[src/rtl/fma_seq_pkg.sv]
`timescale 1ns/1ps
`default_nettype none
// ============================================================================
// Package  : fma_seq_pkg
// Purpose  : Shared types and constants for the dot-product FMA sequencer.
// Revision : 1.0 - initial release
// ============================================================================
package fma_seq_pkg;

  localparam int DEF_WIDTH   = 32;
  localparam int DEF_NTERMS  = 9;
  localparam int DEF_FMA_LAT = 3;

  localparam logic [31:0] FP_ZERO = 32'h0000_0000;

  // Width needed to index n items; never narrower than one bit.
  function automatic int idx_width(input int n);
    return (n <= 1) ? 1 : $clog2(n);
  endfunction

  localparam int SLOT_IDX_W = idx_width(DEF_NTERMS);

  typedef enum logic [2:0] {
    ST_IDLE    = 3'd0,
    ST_COLLECT = 3'd1,
    ST_ISSUE   = 3'd2,
    ST_WAIT    = 3'd3,
    ST_OUT     = 3'd4
  } seq_state_e;

endpackage
`default_nettype wire

[src/rtl/fma_operand_buffer.sv]
`timescale 1ns/1ps
`default_nettype none
// ============================================================================
// Module   : fma_operand_buffer
// Purpose  : NTERMS a/b operand slots with indexed write, bulk clear to +0.0
//            and packed bus outputs (slot k at bits [k*WIDTH +: WIDTH]).
// Revision : 1.0 - initial release
// ============================================================================
module fma_operand_buffer
  import fma_seq_pkg::*;
#(
  parameter int WIDTH  = DEF_WIDTH,
  parameter int NTERMS = DEF_NTERMS,
  parameter int IDX_W  = SLOT_IDX_W
) (
  input  logic                    clk,
  input  logic                    rst,
  input  logic                    clr,
  input  logic                    wr_en,
  input  logic [IDX_W-1:0]        wr_idx,
  input  logic [WIDTH-1:0]        wr_a,
  input  logic [WIDTH-1:0]        wr_b,
  output logic [NTERMS*WIDTH-1:0] slot_a,
  output logic [NTERMS*WIDTH-1:0] slot_b
);

  logic [NTERMS*WIDTH-1:0] slot_a_q, slot_a_d;
  logic [NTERMS*WIDTH-1:0] slot_b_q, slot_b_d;

  // Clear has priority so a finished group never leaks into the next one.
  always_comb begin
    slot_a_d = slot_a_q;
    slot_b_d = slot_b_q;
    if (clr) begin
      for (int k = 0; k < NTERMS; k++) begin
        slot_a_d[k*WIDTH +: WIDTH] = WIDTH'(FP_ZERO);
        slot_b_d[k*WIDTH +: WIDTH] = WIDTH'(FP_ZERO);
      end
    end else if (wr_en) begin
      for (int k = 0; k < NTERMS; k++) begin
        if (wr_idx == IDX_W'(k)) begin
          slot_a_d[k*WIDTH +: WIDTH] = wr_a;
          slot_b_d[k*WIDTH +: WIDTH] = wr_b;
        end
      end
    end
  end

  // Slot storage.
  always_ff @(posedge clk or negedge rst) begin
    if (!rst) begin
      slot_a_q <= '0;
      slot_b_q <= '0;
    end else begin
      slot_a_q <= slot_a_d;
      slot_b_q <= slot_b_d;
    end
  end

  assign slot_a = slot_a_q;
  assign slot_b = slot_b_q;

endmodule
`default_nettype wire

[src/rtl/fma_dot_sequencer.sv]
`timescale 1ns/1ps
`default_nettype none
// ============================================================================
// Module   : fma_dot_sequencer
// Purpose  : Packs a valid/ready stream of (a,b) pairs into NTERMS-wide groups,
//            issues them to the dot-product FMA with the running accumulator
//            as C, and returns the final dot product on a valid/ready output.
// Options  : FMA_SEQ_PERF_EN - adds perf_clr input and saturating
//            perf_groups / perf_stall counters.
// Revision : 1.0 - initial release
// ============================================================================
module fma_dot_sequencer
  import fma_seq_pkg::*;
#(
  parameter int WIDTH   = DEF_WIDTH,
  parameter int NTERMS  = DEF_NTERMS,
  parameter int FMA_LAT = DEF_FMA_LAT
`ifdef FMA_SEQ_PERF_EN
  ,
  parameter int CNT_W   = 32
`endif
) (
  input  logic                    clk,
  input  logic                    rst,
  input  logic                    in_valid,
  output logic                    in_ready,
  input  logic [WIDTH-1:0]        in_a,
  input  logic [WIDTH-1:0]        in_b,
  input  logic                    in_last,
  input  logic [WIDTH-1:0]        in_c_init,
  output logic [NTERMS*WIDTH-1:0] fma_a,
  output logic [NTERMS*WIDTH-1:0] fma_b,
  output logic [WIDTH-1:0]        fma_c,
  output logic [1:0]              fma_rnd,
  input  logic [WIDTH-1:0]        fma_result,
  output logic                    out_valid,
  input  logic                    out_ready,
  output logic [WIDTH-1:0]        out_data
`ifdef FMA_SEQ_PERF_EN
  ,
  input  logic                    perf_clr,
  output logic [CNT_W-1:0]        perf_groups,
  output logic [CNT_W-1:0]        perf_stall
`endif
);

  localparam int IDX_W  = idx_width(NTERMS);
  localparam int WAIT_W = idx_width(FMA_LAT + 1);
  localparam logic [IDX_W-1:0]  LAST_IDX = IDX_W'(NTERMS - 1);
  localparam logic [WAIT_W-1:0] WAIT_LD  = WAIT_W'(FMA_LAT);

  seq_state_e              state_q, state_d;
  logic [IDX_W-1:0]        idx_q, idx_d;
  logic                    first_q, first_d;
  logic                    last_grp_q, last_grp_d;
  logic [WAIT_W-1:0]       cnt_q, cnt_d;
  logic [WIDTH-1:0]        acc_q, acc_d;
  logic [NTERMS*WIDTH-1:0] fma_a_q, fma_a_d;
  logic [NTERMS*WIDTH-1:0] fma_b_q, fma_b_d;
  logic [WIDTH-1:0]        fma_c_q, fma_c_d;
  logic [WIDTH-1:0]        out_data_q, out_data_d;

  logic                    buf_clr;
  logic                    buf_wr;
  logic [NTERMS*WIDTH-1:0] slot_a;
  logic [NTERMS*WIDTH-1:0] slot_b;

  fma_operand_buffer #(
    .WIDTH  (WIDTH),
    .NTERMS (NTERMS),
    .IDX_W  (IDX_W)
  ) u_buf (
    .clk    (clk),
    .rst    (rst),
    .clr    (buf_clr),
    .wr_en  (buf_wr),
    .wr_idx (idx_q),
    .wr_a   (in_a),
    .wr_b   (in_b),
    .slot_a (slot_a),
    .slot_b (slot_b)
  );

  // Next-state, datapath updates and slot-buffer control.
  always_comb begin
    state_d    = state_q;
    idx_d      = idx_q;
    first_d    = first_q;
    last_grp_d = last_grp_q;
    cnt_d      = cnt_q;
    acc_d      = acc_q;
    fma_a_d    = fma_a_q;
    fma_b_d    = fma_b_q;
    fma_c_d    = fma_c_q;
    out_data_d = out_data_q;
    buf_clr    = 1'b0;
    buf_wr     = 1'b0;
    case (state_q)
      ST_IDLE: begin
        buf_clr = 1'b1;
        state_d = ST_COLLECT;
      end
      ST_COLLECT: begin
        if (in_valid) begin
          buf_wr = 1'b1;
          idx_d  = idx_q + 1'b1;
          if (first_q) begin
            acc_d   = in_c_init;
            first_d = 1'b0;
          end
          if ((idx_q == LAST_IDX) || in_last) begin
            last_grp_d = in_last;
            state_d    = ST_ISSUE;
          end
        end
      end
      ST_ISSUE: begin
        fma_a_d = slot_a;
        fma_b_d = slot_b;
        fma_c_d = acc_q;
        cnt_d   = WAIT_LD;
        state_d = ST_WAIT;
      end
      ST_WAIT: begin
        if (cnt_q == '0) begin
          // Result of this group becomes C for the next one.
          acc_d   = fma_result;
          idx_d   = '0;
          buf_clr = 1'b1;
          if (last_grp_q) begin
            out_data_d = fma_result;
            state_d    = ST_OUT;
          end else begin
            state_d = ST_COLLECT;
          end
        end else begin
          cnt_d = cnt_q - 1'b1;
        end
      end
      ST_OUT: begin
        if (out_ready) begin
          first_d = 1'b1;
          state_d = ST_COLLECT;
        end
      end
      default: state_d = ST_IDLE;
    endcase
  end

  // Sequencer state and datapath registers.
  always_ff @(posedge clk or negedge rst) begin
    if (!rst) begin
      state_q    <= ST_IDLE;
      idx_q      <= '0;
      first_q    <= 1'b1;
      last_grp_q <= 1'b0;
      cnt_q      <= '0;
      acc_q      <= '0;
      fma_a_q    <= '0;
      fma_b_q    <= '0;
      fma_c_q    <= '0;
      out_data_q <= '0;
    end else begin
      state_q    <= state_d;
      idx_q      <= idx_d;
      first_q    <= first_d;
      last_grp_q <= last_grp_d;
      cnt_q      <= cnt_d;
      acc_q      <= acc_d;
      fma_a_q    <= fma_a_d;
      fma_b_q    <= fma_b_d;
      fma_c_q    <= fma_c_d;
      out_data_q <= out_data_d;
    end
  end

  assign in_ready  = (state_q == ST_COLLECT);
  assign out_valid = (state_q == ST_OUT);
  assign out_data  = out_data_q;
  assign fma_a     = fma_a_q;
  assign fma_b     = fma_b_q;
  assign fma_c     = fma_c_q;
  assign fma_rnd   = 2'b00;

`ifdef FMA_SEQ_PERF_EN
  logic [CNT_W-1:0] perf_groups_q, perf_groups_d;
  logic [CNT_W-1:0] perf_stall_q, perf_stall_d;

  // Saturating issue and stall counters with synchronous clear.
  always_comb begin
    perf_groups_d = perf_groups_q;
    perf_stall_d  = perf_stall_q;
    if (perf_clr) begin
      perf_groups_d = '0;
      perf_stall_d  = '0;
    end else begin
      if ((state_q == ST_ISSUE) && (perf_groups_q != '1))
        perf_groups_d = perf_groups_q + 1'b1;
      if (((state_q == ST_WAIT) || ((state_q == ST_OUT) && !out_ready)) &&
          (perf_stall_q != '1))
        perf_stall_d = perf_stall_q + 1'b1;
    end
  end

  // Counter registers.
  always_ff @(posedge clk or negedge rst) begin
    if (!rst) begin
      perf_groups_q <= '0;
      perf_stall_q  <= '0;
    end else begin
      perf_groups_q <= perf_groups_d;
      perf_stall_q  <= perf_stall_d;
    end
  end

  assign perf_groups = perf_groups_q;
  assign perf_stall  = perf_stall_q;
`endif

endmodule
`default_nettype wire

[config.mk]
export PLATFORM = ihp-sg13g2
export DESIGN_NAME = fma_dot_sequencer
export DESIGN_NICKNAME = d
export VERILOG_FILES = /design/src/rtl/fma_seq_pkg.sv /design/src/rtl/fma_operand_buffer.sv /design/src/rtl/fma_dot_sequencer.sv
export SDC_FILE = /design/constraint.sdc
export NUM_CORES = 2
export LEC_CHECK = 0
export BUFFER_PORTS_ARGS = -buffer_cell sg13g2_buf_2
export CAP_MARGIN = 20
export CORE_ASPECT_RATIO = 0.7
export CORE_UTILIZATION = 35
export CTS_CLUSTER_DIAMETER = 80
export CTS_CLUSTER_SIZE = 6
export DETAILED_ROUTE_END_ITERATION = 10
export GPL_TIMING_DRIVEN = 0
export SLEW_MARGIN = 40
export SYNTH_ARGS = -nofsm -noshare
export SYNTH_HDL_FRONTEND = slang
export SYNTH_SLANG_ARGS = --single-unit
export TNS_END_PERCENT = 20
[constraint.sdc]
create_clock -name clk -period 1.71 [get_ports clk]
set_input_delay 0.0855 -clock clk [delete_from_list [all_inputs] [get_ports clk]]
set_output_delay 0.0855 -clock clk [all_outputs]
set_load 0.005 [all_outputs]
# After elaboration in Yosys (flattened, before gate mapping)
# Cells that the tools add are included.
[classes] n_reduce_logical=33 eq_ne=18 addsub=2 mux=44
[op_table] op="$mux W288" count=4
[op_table] op="$mux W32" count=21
[op_table] op="$pmux W32 S2" count=1
[op_table] op="$reduce_bool A2 Y1" count=13
[op_table] op="$reduce_and A2 Y1" count=10
[op_table] op="$eq A4 B3 Y1 const B" count=4
[op_table] op="$mux W3" count=5
[op_table] op="$pmux W3 S5" count=1
[op_table] op="$reduce_and A3 Y1" count=4
[op_table] op="$eq A4 B2 Y1 const B" count=2
[op_table] op="$mux W4" count=2
[op_table] op="$pmux W4 S2" count=1
[op_table] op="$reduce_and A4 Y1" count=2
[op_table] op="$eq A3 B2 Y1 const B" count=2
[op_table] op="$ne A2 B1 Y1 const B" count=3
[op_table] op="$ne A2 B2 Y1 const B" count=3
[op_table] op="$mux W1" count=5
[op_table] op="$add A4 B1 Y4 const B" count=1
[op_table] op="$eq A4 B1 Y1 const B" count=1
[op_table] op="$eq A4 B4 Y1 const B" count=1
[op_table] op="$logic_not A4 Y1" count=1
[op_table] op="$pmux W1 S2" count=2
[op_table] op="$pmux W2 S2" count=1
[op_table] op="$eq A3 B1 Y1 const B" count=1
[op_table] op="other kinds (6)" count=6
[totals] output_inout_bits=644 inputBits=133 elab_cells=125 regBits=1259

# Logic depth before layout (Yosys ltp)
[logic_depth] ltp_word=5 ltp_mapped=9 depth_no_buf=4

# By module
# Synthesis repeated with hierarchy kept, for this count alone.
[unflattened] cells_unflattened=3550 area_unflattened_um2=96883.5
[by_module_without_submodules] module="fma_dot_sequencer" area_each_um2=48656.7 n_inst=1 seq_area_each_um2=33459.4 cells_each=1540
[by_module_without_submodules] module="fma_operand_buffer" area_each_um2=48226.8 n_inst=1 seq_area_each_um2=28217.5 cells_each=2010

# Worst setup path before layout
# OpenSTA, ideal clock, no wires.
[synth_timing] path_kind="register -> register" from="reg state_q[2]" to="reg u_buf.slot_b_q[133] (netlist: u_buf.slot_b[133])" path_stages_with_launch=9 path_buffers=4 setup_ns=0.122 setup_slack_ns=0.454 arrival_time_ns=1.134 synth_period_minus_slack_ns=1.256 t_required_ns=1.588 cell_sequence="dfrbpq_1 > buf_16 > nand2b_2 > buf_8 > nor4_2 > buf_8 > buf_16 > nand4_1 > a21oi_2"
[synth_between] elab_chain_cells=4 elab_cells_between_ends=9 cone_classes="2 x eq/ne; 3 x mux; 4 x reduce/logical"
[synth_rtl] item="start: declaration" line="fma_dot_sequencer.sv:52" source="seq_state_e state_q, state_d;"
[synth_rtl] item="start signal: assignment" line="fma_dot_sequencer.sv:164" source="state_q <= state_d;"
[synth_rtl] item="$eq A3 B2 Y1 (tied with other cells)" line="fma_dot_sequencer.sv:98" source="case (state_q)"
[synth_rtl] item="$pmux W1 S2 or $mux W1 (tied branches)" line="fma_dot_sequencer.sv:98"
[synth_rtl] item="$reduce_bool A2 Y1 (no source line)"
[synth_rtl] item="$reduce_and A2 Y1 (no source line)"
[synth_rtl] item="end signal: assignment" line="fma_operand_buffer.sv:56" source="slot_b_q <= slot_b_d;"
[synth_rtl] item="end: declaration" line="fma_operand_buffer.sv:28" source="logic [NTERMS*WIDTH-1:0] slot_b_q, slot_b_d;"
# Several ways; a longest one is shown, not always the timed one.
# A chain may end at the register's enable or synchronous reset.

# Worst setup path after layout
[layout_timing] from="reg state_q[1]" to="reg acc_q[30]"
[layout_between] elab_chain_cells=3 elab_cells_between_ends=8 cone_classes="5 x eq/ne; 1 x mux; 2 x reduce/logical"
[layout_rtl] item="$eq A3 B1 Y1 or $eq A3 B2 Y1 (tied branches)" line="fma_dot_sequencer.sv:98"
[layout_rtl] item="$ne A2 B1 Y1 (no source line) (tied with other cells)"
[layout_rtl] item="$reduce_and A4 Y1 (no source line)"
[layout_rtl] item="end signal: assignment" line="fma_dot_sequencer.sv:158" source="acc_q <= '0;"
[layout_rtl] item="end signal: assignment" line="fma_dot_sequencer.sv:169" source="acc_q <= acc_d;"
[layout_rtl] item="end: declaration" line="fma_dot_sequencer.sv:57" source="logic [WIDTH-1:0] acc_q, acc_d;"
# Several ways; a longest one is shown, not always the timed one.

==> summary.txt <==
Place
  • Dpl ws: -1.121 ns
  • RD Place Congestion: 0.5479
  • IO Port Bufs: approximately 710
  • Placed wire-length estimate: around 250000 um
  • Placed cells: ~5600

Setup path
  • Buf+Inv Stages, Crit Path: 6
  • RR Endpoint: acc_q[30]
  • Nature of the critical path endpoint: flip-flop
  • CP Cell Sequence: buf_8, buf_8, buf_8, nand3b_1, buf_2, buf_2, buf_2, mux2_1, mux2_1
  • Worst path slowest cell: buf_2
  • Crit Reg-Reg Startpoint: state_q[1]
  • Slowest Stage Delay on Critical Path: 0.27 ns
  • Register-to-Register Setup Slack: ~0.039 ns
  • Worst path required time: 2.04 ns
  • CP Launch Type: flip-flop
  • R2r worst-path depth: 9
  • Delay-heaviest family, CP: buffers and inverters
  • Critical path arrival: ~2.0 ns
  • CP Class: flip-flop to flip-flop
  • CP max FO: 8

Die
  • Core Region: roughly 280000 sq um
  • Starting Density: a little over a third
  • Row count: ~120
  • Die H: between 400 and 500 um
  • Total Die Area: 316500 sq um
  • Die X: about 660 um
  • # Taps: 0
  • IO Pins: just under 800

Timing
  • Final hold violation count: 0
  • RSZ-0062 raised after global routing: yes
  • Fin worst setup slack: 0.03890 ns
  • Fin Clk Skew: approximately 0.013 ns
  • Final-report max-slew violation count: 0
  • Slew @ Worst Pin: around 0.73 ns
  • Max Clk Rate: 598.4 MHz
  • Fin crit period: roughly 1.7 ns
  • Worst Hold Margin: 0.2056 ns
  • Relative slew slack: between 70% and 80%
  • Fin crit share: about 98%
  • Max-fanout violation count: 3
  • Final setup viols: 0

Cells and area
  • Layout area overhead: 28.07%
  • Commonest non-fill, non-tap cell in the layout: dfrbpq_1
  • Fraction of layout cells with a size suffix above 1: a little over a quarter
  • Layout net count: around 6200
  • Most frequent cells in the layout: dfrbpq_1, buf_2, mux2_1
  • Final std cells w/o fill: around 6100

Clock tree
  • Clock Tree Buf Depth: 4
  • CTS tree: built
  • Clock Tree Root: buf_16
  • Reg clk slew, reported paths: about 0.02 ns
  • Clock Latency Late Sink: roughly 0.45 ns
  • H-tree Lvls: 5
  • Clock buffer count from CTS: roughly 260
  • Sinks on Clock Net: 1259

Global route
  • Vias in the first global route: 43880
  • GR Overflow Total: 0
  • First-pass GRT wire length: between 400000 and 500000 um
  • GRT Resource Usage Total: 12.65%
  • Initial antenna violation count: 3
  • Largest net degree at the start of global routing: 17

Min path
  • HP Start: in_b[30]
  • Worst Hold End: u_buf.slot_b[30]
  • Hold Crit Class: input pin to flip-flop
  • Cell depth of the worst hold path: 4

Synthesis
  • Mean area per synthesized cell: 22.78 sq um
  • Ys Warns: 1
  • Unique cell type count in the Yosys netlist: 34
  • Most used DFF post-synth: dfrbpq_1
  • Sequential share of the synthesized area: 63.45%
  • Mapped Area: between 90000 and 100000 sq um
  • Cells after Synth: ~4300
  • FF+latch count, synth: ~1300

Route
  • Routed WL per cell: around 53 um
  • ANT nets after route: 0
  • DR vias: ~43000
  • DR DRC count: 0
  • Final wirelength: approximately 320000 um
  • DRT iter0 DRCs: between 3000 and 4000
  • Vias per cell: ~7.1
  • DRT Pass-1 Iters: 5

Outcome
  • Status: finished, violations left
  • Failing checks: max-fanout violations

Pwr
  • P per Cell Area: 871.6 nW/um^2
  • Peak VDD IR: roughly 18 mV
  • P_leak: ~11000 nW

Flow run
  • Max-cap violations: 0
-- worst reg2reg max path, stage delays in order (launching register included) --
cell and delay (ns):
dfrbpq_1 0.18, buf_8 0.09, buf_8 0.08, buf_8 0.08
nand3b_1 0.04, buf_2 0.21, buf_2 0.24, buf_2 0.27
mux2_1 0.25, mux2_1 0.13
-- where the power goes --
group / total [mW] / switching, mW / internal [mW]
Clock: 33.9 / 10.5 / 23.3
Combinational: 26.4 / 14.7 / 11.6
Sequential: 48.3 / 1.78 / 46.5
Total: 109 / 27.0 / 81.5
-- area by class of cell --
cell class	instances	area, sq um
clock buffer	277	12480
buffer	481	6232
clock inverter	4	27.22
multi-input combinational	2516	29350
inverter	8	45.36
timing repair buffer	1527	14650
sequential	1259	61680
antenna	3	16.33
tie	2	14.52
fill	15400	151400
-- cell usage after synthesis (6+ instances only) --
cell	instances	area [sq um]
a21oi_1	576	5225
and2_1	6	54.43
buf_1	21	152.4
buf_16	11	499.0
buf_2	243	2204
buf_4	179	2598
buf_8	30	707.6
dfrbpq_1	1259	61680
inv_1	7	38.10
mux2_1	706	12810
nand2_1	140	1016
nand3_1	389	3529
nand4_1	131	1426
nor2_1	8	58.06
nor2b_1	7	63.50
o21ai_1	519	4708
-- repair_timing --
| action | in CTS | in global routing |
|---|---|---|
| hold buffers | 132 | 1 |
| endpoints found under the setup margin | 1066 | 672 |
| gates resized for setup | 168 | 107 |
| hold endpoints to repair | 153 | 1 |
| setup buffers | 8 | 10 |
| pin swaps | 8 | 15 |
-- per-layer routing --
metal   wire [um]  vias to the layer above  share of wire [%]  track usage (%)
Metal1          -                    19980                  -                -
Metal2     152100                    21460                 47            28.38
Metal4      15040                      102                4.7           0.7944
Metal3     151700                     1730                 47            21.66
Metal5       2662                        -               0.83           0.3016
-- through the flow --
stage	TNS (ns)	utilization, %	area [sq um]	power (mW)
after detailed placement	-452.68	39.32	108500	73.19
after global routing	-0.1168	45.11	124500	111.6
after floorplan	0	-	97220	61.30
after CTS	-0.6200	44.87	123800	107.6
after global placement	-	37.56	103700	72.44
final	0	45.12	124500	108.5
-- registers in the layout, summed over array words and instances, names as in the netlist --
name,count
fma_a,288
last_grp_q,1
acc_q,32
fma_c,32
u_buf.slot_b,288
state_q,3
fma_b,288
cnt_q,2
first_q,1
u_buf.slot_a,288
out_data,32
idx_q,4
-- how the worst max path moves through the flow --
stage	from	endpoint	cells past startpoint
after detailed placement	state_q[1]	u_buf.slot_a[0]	13
after global placement	rst	fma_b[80]	1
after global routing	state_q[0]	fma_a[29]	9
after floorplan	state_q[2]	u_buf.slot_b[133]	8
final	state_q[1]	acc_q[30]	9
after CTS	state_q[1]	acc_q[5]	10
-- kinds of logic (layout without fill, tap and decap cells) --
group,count (synthesis),after routing,synth area share [%]
AOI/OAI and AO/OA,1107,1107,10.39
buffers and inverters,492,2297,6.385
DFF,1259,1259,63.45
muxes,706,706,13.18
other,1,5,0.007466
and+or+nand+nor,703,703,6.594
Note: power is estimated with default switching activity, not from simulation.
